### config.mk
export PLATFORM = asap7
export DESIGN_NAME = shift_unit_seq
export DESIGN_NICKNAME = d
export VERILOG_FILES = /design/src/rtl/shift_pkg.sv /design/src/rtl/shift_step.sv /design/src/rtl/shift_unit_seq.sv
export SDC_FILE = /design/constraint.sdc
export NUM_CORES = 1
export LEC_CHECK = 0
export ABC_AREA = 1
export BUFFER_PORTS_ARGS = -buffer_cell BUFx3_ASAP7_75t_R
export CORE_MARGIN = 2
export CORE_UTILIZATION = 30
export CORNER = BC
export DETAILED_ROUTE_END_ITERATION = 8
export GPL_TIMING_DRIVEN = 0
export PLACE_DENSITY_LB_ADDON = 0.05
export SLEW_MARGIN = 0
export SYNTH_ARGS = -nofsm -noshare
export SYNTH_HDL_FRONTEND = slang
export SYNTH_SLANG_ARGS = --single-unit
### constraint.sdc
# times in ps, capacitances in fF
create_clock -name clk -period 470 [get_ports clk]
set_input_delay 94 -clock clk [delete_from_list [all_inputs] [get_ports clk]]
set_output_delay 94 -clock clk [all_outputs]
set_load 1 [all_outputs]
### src/rtl/shift_pkg.sv
// Shared encodings for the MIPS execute-stage shifters (barrel and iterative).
// Op codes must stay aligned with barrel_shift_mips and its benches.
package shift_pkg;

    localparam int DEF_DATA_WIDTH = 32;
    localparam int DEF_ADDR_WIDTH = 5;

    typedef enum logic [1:0] {
        OP_LO_L = 2'd0,
        OP_LO_R = 2'd1,
        OP_AL_R = 2'd2,
        OP_CI_R = 2'd3
    } shift_op_e;

    typedef enum logic [1:0] {
        ST_IDLE  = 2'd0,
        ST_SHIFT = 2'd1,
        ST_DONE  = 2'd2
    } shift_state_e;

endpackage

### src/rtl/shift_step.sv
// One combinational step of the iterative shifter: moves the word by 1 or 4 bits
// according to the op, with the same fill rules as the barrel shifter.
module shift_step
    import shift_pkg::*;
#(
    parameter int DATA_WIDTH = DEF_DATA_WIDTH
) (
    input  logic [DATA_WIDTH-1:0] i_word,
    input  shift_op_e             i_op,
    input  logic                  i_step4,
    output logic [DATA_WIDTH-1:0] o_word
);

    always_comb begin
        o_word = i_word;
        if (i_step4) begin
            unique case (i_op)
                OP_LO_L: o_word = i_word << 4;
                OP_LO_R: o_word = i_word >> 4;
                OP_AL_R: o_word = $signed(i_word) >>> 4;
                OP_CI_R: o_word = {i_word[3:0], i_word[DATA_WIDTH-1:4]};
                default: o_word = i_word;
            endcase
        end else begin
            unique case (i_op)
                OP_LO_L: o_word = {i_word[DATA_WIDTH-2:0], 1'b0};
                OP_LO_R: o_word = {1'b0, i_word[DATA_WIDTH-1:1]};
                OP_AL_R: o_word = {i_word[DATA_WIDTH-1], i_word[DATA_WIDTH-1:1]};
                OP_CI_R: o_word = {i_word[0], i_word[DATA_WIDTH-1:1]};
                default: o_word = i_word;
            endcase
        end
    end

endmodule

### src/rtl/shift_unit_seq.sv
// Iterative low-area shifter with start/done handshake; bit-exact with the barrel shifter.
// Define SHIFT_UNIT_STEP4_EN to take 4-bit steps while at least 4 positions remain.
//
// state    | meaning
// ST_IDLE  | ready, waiting for start
// ST_SHIFT | stepping the working register, remaining counts down
// ST_DONE  | one-cycle done pulse, data_out valid
module shift_unit_seq
    import shift_pkg::*;
#(
    parameter int DATA_WIDTH = DEF_DATA_WIDTH,
    parameter int ADDR_WIDTH = DEF_ADDR_WIDTH
) (
    input  logic                  clk,
    input  logic                  rst_n,
    input  logic                  start,
    input  logic [DATA_WIDTH-1:0] data_in,
    input  logic [ADDR_WIDTH-1:0] shift_count,
    input  logic [1:0]            op,
    output logic                  ready,
    output logic                  busy,
    output logic                  done,
    output logic [DATA_WIDTH-1:0] data_out
);

    shift_state_e          r_state, w_state_nxt;
    shift_op_e             r_op, w_op_nxt;
    logic [DATA_WIDTH-1:0] r_work, w_work_nxt, w_stepped;
    logic [ADDR_WIDTH-1:0] r_remaining, w_remaining_nxt, w_step_size;
    logic                  w_step4;

`ifdef SHIFT_UNIT_STEP4_EN
    assign w_step4 = (r_remaining >= ADDR_WIDTH'(4));
`else
    assign w_step4 = 1'b0;
`endif
    assign w_step_size = w_step4 ? ADDR_WIDTH'(4) : ADDR_WIDTH'(1);

    shift_step #(.DATA_WIDTH(DATA_WIDTH)) u_step (
        .i_word  (r_work),
        .i_op    (r_op),
        .i_step4 (w_step4),
        .o_word  (w_stepped)
    );

    always_ff @(posedge clk or negedge rst_n) begin
        if (!rst_n) begin
            r_state     <= ST_IDLE;
            r_op        <= OP_LO_L;
            r_work      <= '0;
            r_remaining <= '0;
        end else begin
            r_state     <= w_state_nxt;
            r_op        <= w_op_nxt;
            r_work      <= w_work_nxt;
            r_remaining <= w_remaining_nxt;
        end
    end

    always_comb begin
        w_state_nxt     = r_state;
        w_op_nxt        = r_op;
        w_work_nxt      = r_work;
        w_remaining_nxt = r_remaining;
        unique case (r_state)
            ST_IDLE: begin
                if (start) begin
                    w_op_nxt        = shift_op_e'(op);
                    w_work_nxt      = data_in;
                    w_remaining_nxt = shift_count;
                    w_state_nxt     = (shift_count == '0) ? ST_DONE : ST_SHIFT;
                end
            end
            ST_SHIFT: begin
                w_work_nxt      = w_stepped;
                w_remaining_nxt = r_remaining - w_step_size;
                if (r_remaining == w_step_size) begin
                    w_state_nxt = ST_DONE;
                end
            end
            ST_DONE: begin
                w_state_nxt = ST_IDLE;
            end
            default: begin
                w_state_nxt = ST_IDLE;
            end
        endcase
    end

    // All handshake outputs decode straight from the state register, so they are glitch-free.
    assign ready    = (r_state == ST_IDLE);
    assign busy     = (r_state == ST_SHIFT) || (r_state == ST_DONE);
    assign done     = (r_state == ST_DONE);
    assign data_out = r_work;

endmodule

==> impl_metrics.toml <==
[outcome]
outcome = "completed"

[worst_setup_path]
critPathRequiredTime_ps = 376
startpoint_type = "flip-flop"
r2r_slack_ps = 296
worst_r2r_endpoint = "data_out[12]"
cp_cell_sequence = "BUFx6f -> INVx5 -> NOR2x2 -> BUFx12f -> OR2x2 -> BUFx3"
r2r_cells = 5
crit_path_end = "busy"
crit_cells = 6
crit_path_max_fanout = 10
cp-end-kind = "output pin"
path_delay_family = "buffers and inverters"
slowest_stage = "DFFASRHQNx1"
cp_num_buf_inv = 4
worstReg2RegStart = "r_op[0]"
max_stage_delay_ps = 44
arrival_ps = 190
critPathKind = "reg -> out"
crit_start = "r_state[1]"

[yosys]
synthArstFlopShare_pct = 100.0
synthDominantCellAreaShare_pct = 33.90
avgSynthCellArea_sq_um = 0.1299
ys_ff_latch = 41
synth_area_leaders = "DFFASRHQNx1 (34%), NAND2x1 (13%), OAI21x1 (10%)"
ys_seq_area_share_pct = 33.90
syn_area_sq_um = 45.85
netlist_top_cells_count = "NAND2x1 (68), NOR2x1 (44), DFFASRHQNx1 (41), OAI21x1 (41), INVx1 (39)"
ys_warn_count = 1
synth_area_leader_cell = "DFFASRHQNx1"
yosysMostFrequentCell = "NAND2x1"
synthCells = 353
ys_types = 29
ys.flop_type = "DFFASRHQNx1"

[routing]
dr_wl_m4_microns = 88
wl_per_cell_microns = 1.959
drc = 0
drtAntennaViolNets = 0
vias = 3270
finalWirelength_mm = 1.111
viasPerCell = 5.767
dr.pass1.iters = 4
wl_m2_microns = 436
dr_wl_m3_microns = 531
drt_iter0_markers = 44

[placed_design]
gp_congestion = 0.5283
numPortBuffers = 76
hpwlAfterDp_microns = 855.2

[clock_tree]
cts_inserted_buffers = 5
htreeDepth = 2
cts_hold_buf = 0
cts_tree = "done"
clk_pin_slew_ps = 18
cts_root_buf = "BUFx4"
cts_sinks = 41
cts_buffer_depth = 2
cts_post_setup_buffers_inserted = 0
cts-resized-gates = 0
clkLatencyLatePin_ps = 44

[power_and_ir_drop]
p_leak_uw = 0.02897
power_density_nw_per_um2 = 22580
ir_drop_v = 0.003107

[floorplan]
die_width_microns = 16.36
rows = 45
die_area_sq_um = 267.7
dieHeight_microns = 16.36
start_util_pct = 30.79
core_area_sq_um = 148.9
io_pins = 77

[job]
max_cap_viol_count = 0

[sta]
clock_skew_ps = 2.100
fin_crit_ps = 284.1
max_freq_mhz = 3520
slew_headroom_pct = 64.12
setup-tns-final_ps = 0
finalSetupViolCount = 0
rsz0062_at_grt = "no"
hold_viol = 0
worst_slew_pin_slew_ps = 114.8
fin_crit_sh_pct = 60.45
slew_violations = 0

[global_routing]
grt_usage_pct = 5.203
overflow = 0
grt_max_degree = 42
grt_pass1_wl_mm = 1.735
grt_pass1_vias = 3248

[worst_hold_path]
hp-class = "reg -> reg"

[layout]
fin_nets = 518
area_growth_pct = 25.63
drive_above_1_share_pct = 31.87
fin_util_pct = 38.68
antennaDiodeCount = 0
fillerInstances = 841
-- how the worst min path moves through the flow --
stage | to | cells past startpoint | startpoint
3_5_place_dp | r_remaining[1] | 1 | r_remaining[1]
3_3_place_gp | r_remaining[1] | 1 | r_remaining[1]
2_1_floorplan | r_remaining[1] | 1 | r_remaining[1]
6_report | r_remaining[1] | 1 | r_remaining[1]
4_1_cts | r_remaining[1] | 1 | r_remaining[1]
5_1_grt | r_remaining[1] | 1 | r_remaining[1]
-- cells in the final DEF, fill, tap and decap left out, types with 9 or more instances in the layout --
cell / n
AOI21x1: 38
NOR2x1: 44
TIEHIx1: 41
DFFASRHQNx1: 41
OA21x2: 30
OAI21x1: 41
BUFx3: 78
INVx1: 39
BUFx2: 9
NAND2x1: 68
-- worst reg2reg max path: cells and delay by family, from the launching register on --
family	cells	stage delay (ps)
AO/OA/AOI/OAI	2	32
buffers and inverters	1	31
flip-flops	1	61
AND/OR/NAND/NOR	2	37
-- through the flow --
step	power (uW)	area, sq um	hold WS [ps]	setup slack [ps]	instances
global placement	1242	56.88	49.53	234.9	559
finish	1301	57.61	49.38	185.9	567
floorplan	1055	47.60	45.72	257.5	393
global route	1366	57.61	50.55	175.0	567
detailed placement	1241	56.88	49.23	234.7	559
CTS	1321	57.61	49.77	184.1	567
-- cells by family (layout without fill, tap and decap cells) --
| logic type | after synthesis | after routing | synth area share, % |
|---|---|---|---|
| and+or+nand+nor | 128 | 128 | 25.44 |
| AOI/OAI and AO/OA | 116 | 116 | 28.43 |
| buffers and inverters | 65 | 149 | 11.45 |
| DFF | 41 | 41 | 33.90 |
| xor gates and xnor gates | 2 | 2 | 0.6995 |
| other | 1 | 41 | 0.09539 |
-- cell type report --
type                            count  area, sq um  area share [%]
Multi-Input combinational cell    246        25.02           43.43
Tap cell                           90        2.624           4.556
Timing Repair Buffer               76        6.648           11.54
Clock buffer                        8       0.7290           1.266
Tie cell                           41        1.793           3.113
Inverter                           42        1.968           3.417
Sequential cell                    41        15.54           26.98
Buffer                             23        3.281           5.695
-- state kept, by name, indices dropped and copies added, names as in the netlist --
name	cells
data_out	32
r_remaining	5
r_op	2
r_state	2
-- per-layer routing --
| layer | part of all wire, % | track usage [%] | up-vias |
|---|---|---|---|
| M1 | - | - | 1321 |
| M2 | 39 | 10.74 | 1779 |
| M3 | 48 | 10.31 | 122 |
| M4 | 7.9 | 2.623 | 48 |
| M5 | 4.9 | 1.719 | 0 |
| M6 | 0 | 0 | 0 |
| M7 | 0 | 0 | - |
-- power by group --
group / switching [uW] / leakage (uW) / internal (uW)
registers: 57.9 / 0.00482 / 241
clock network: 44.1 / 0.000511 / 33.7
logic: 508 / 0.0236 / 416
total: 610 / 0.0290 / 690
No activity file was read; power rests on OpenSTA's default activity.
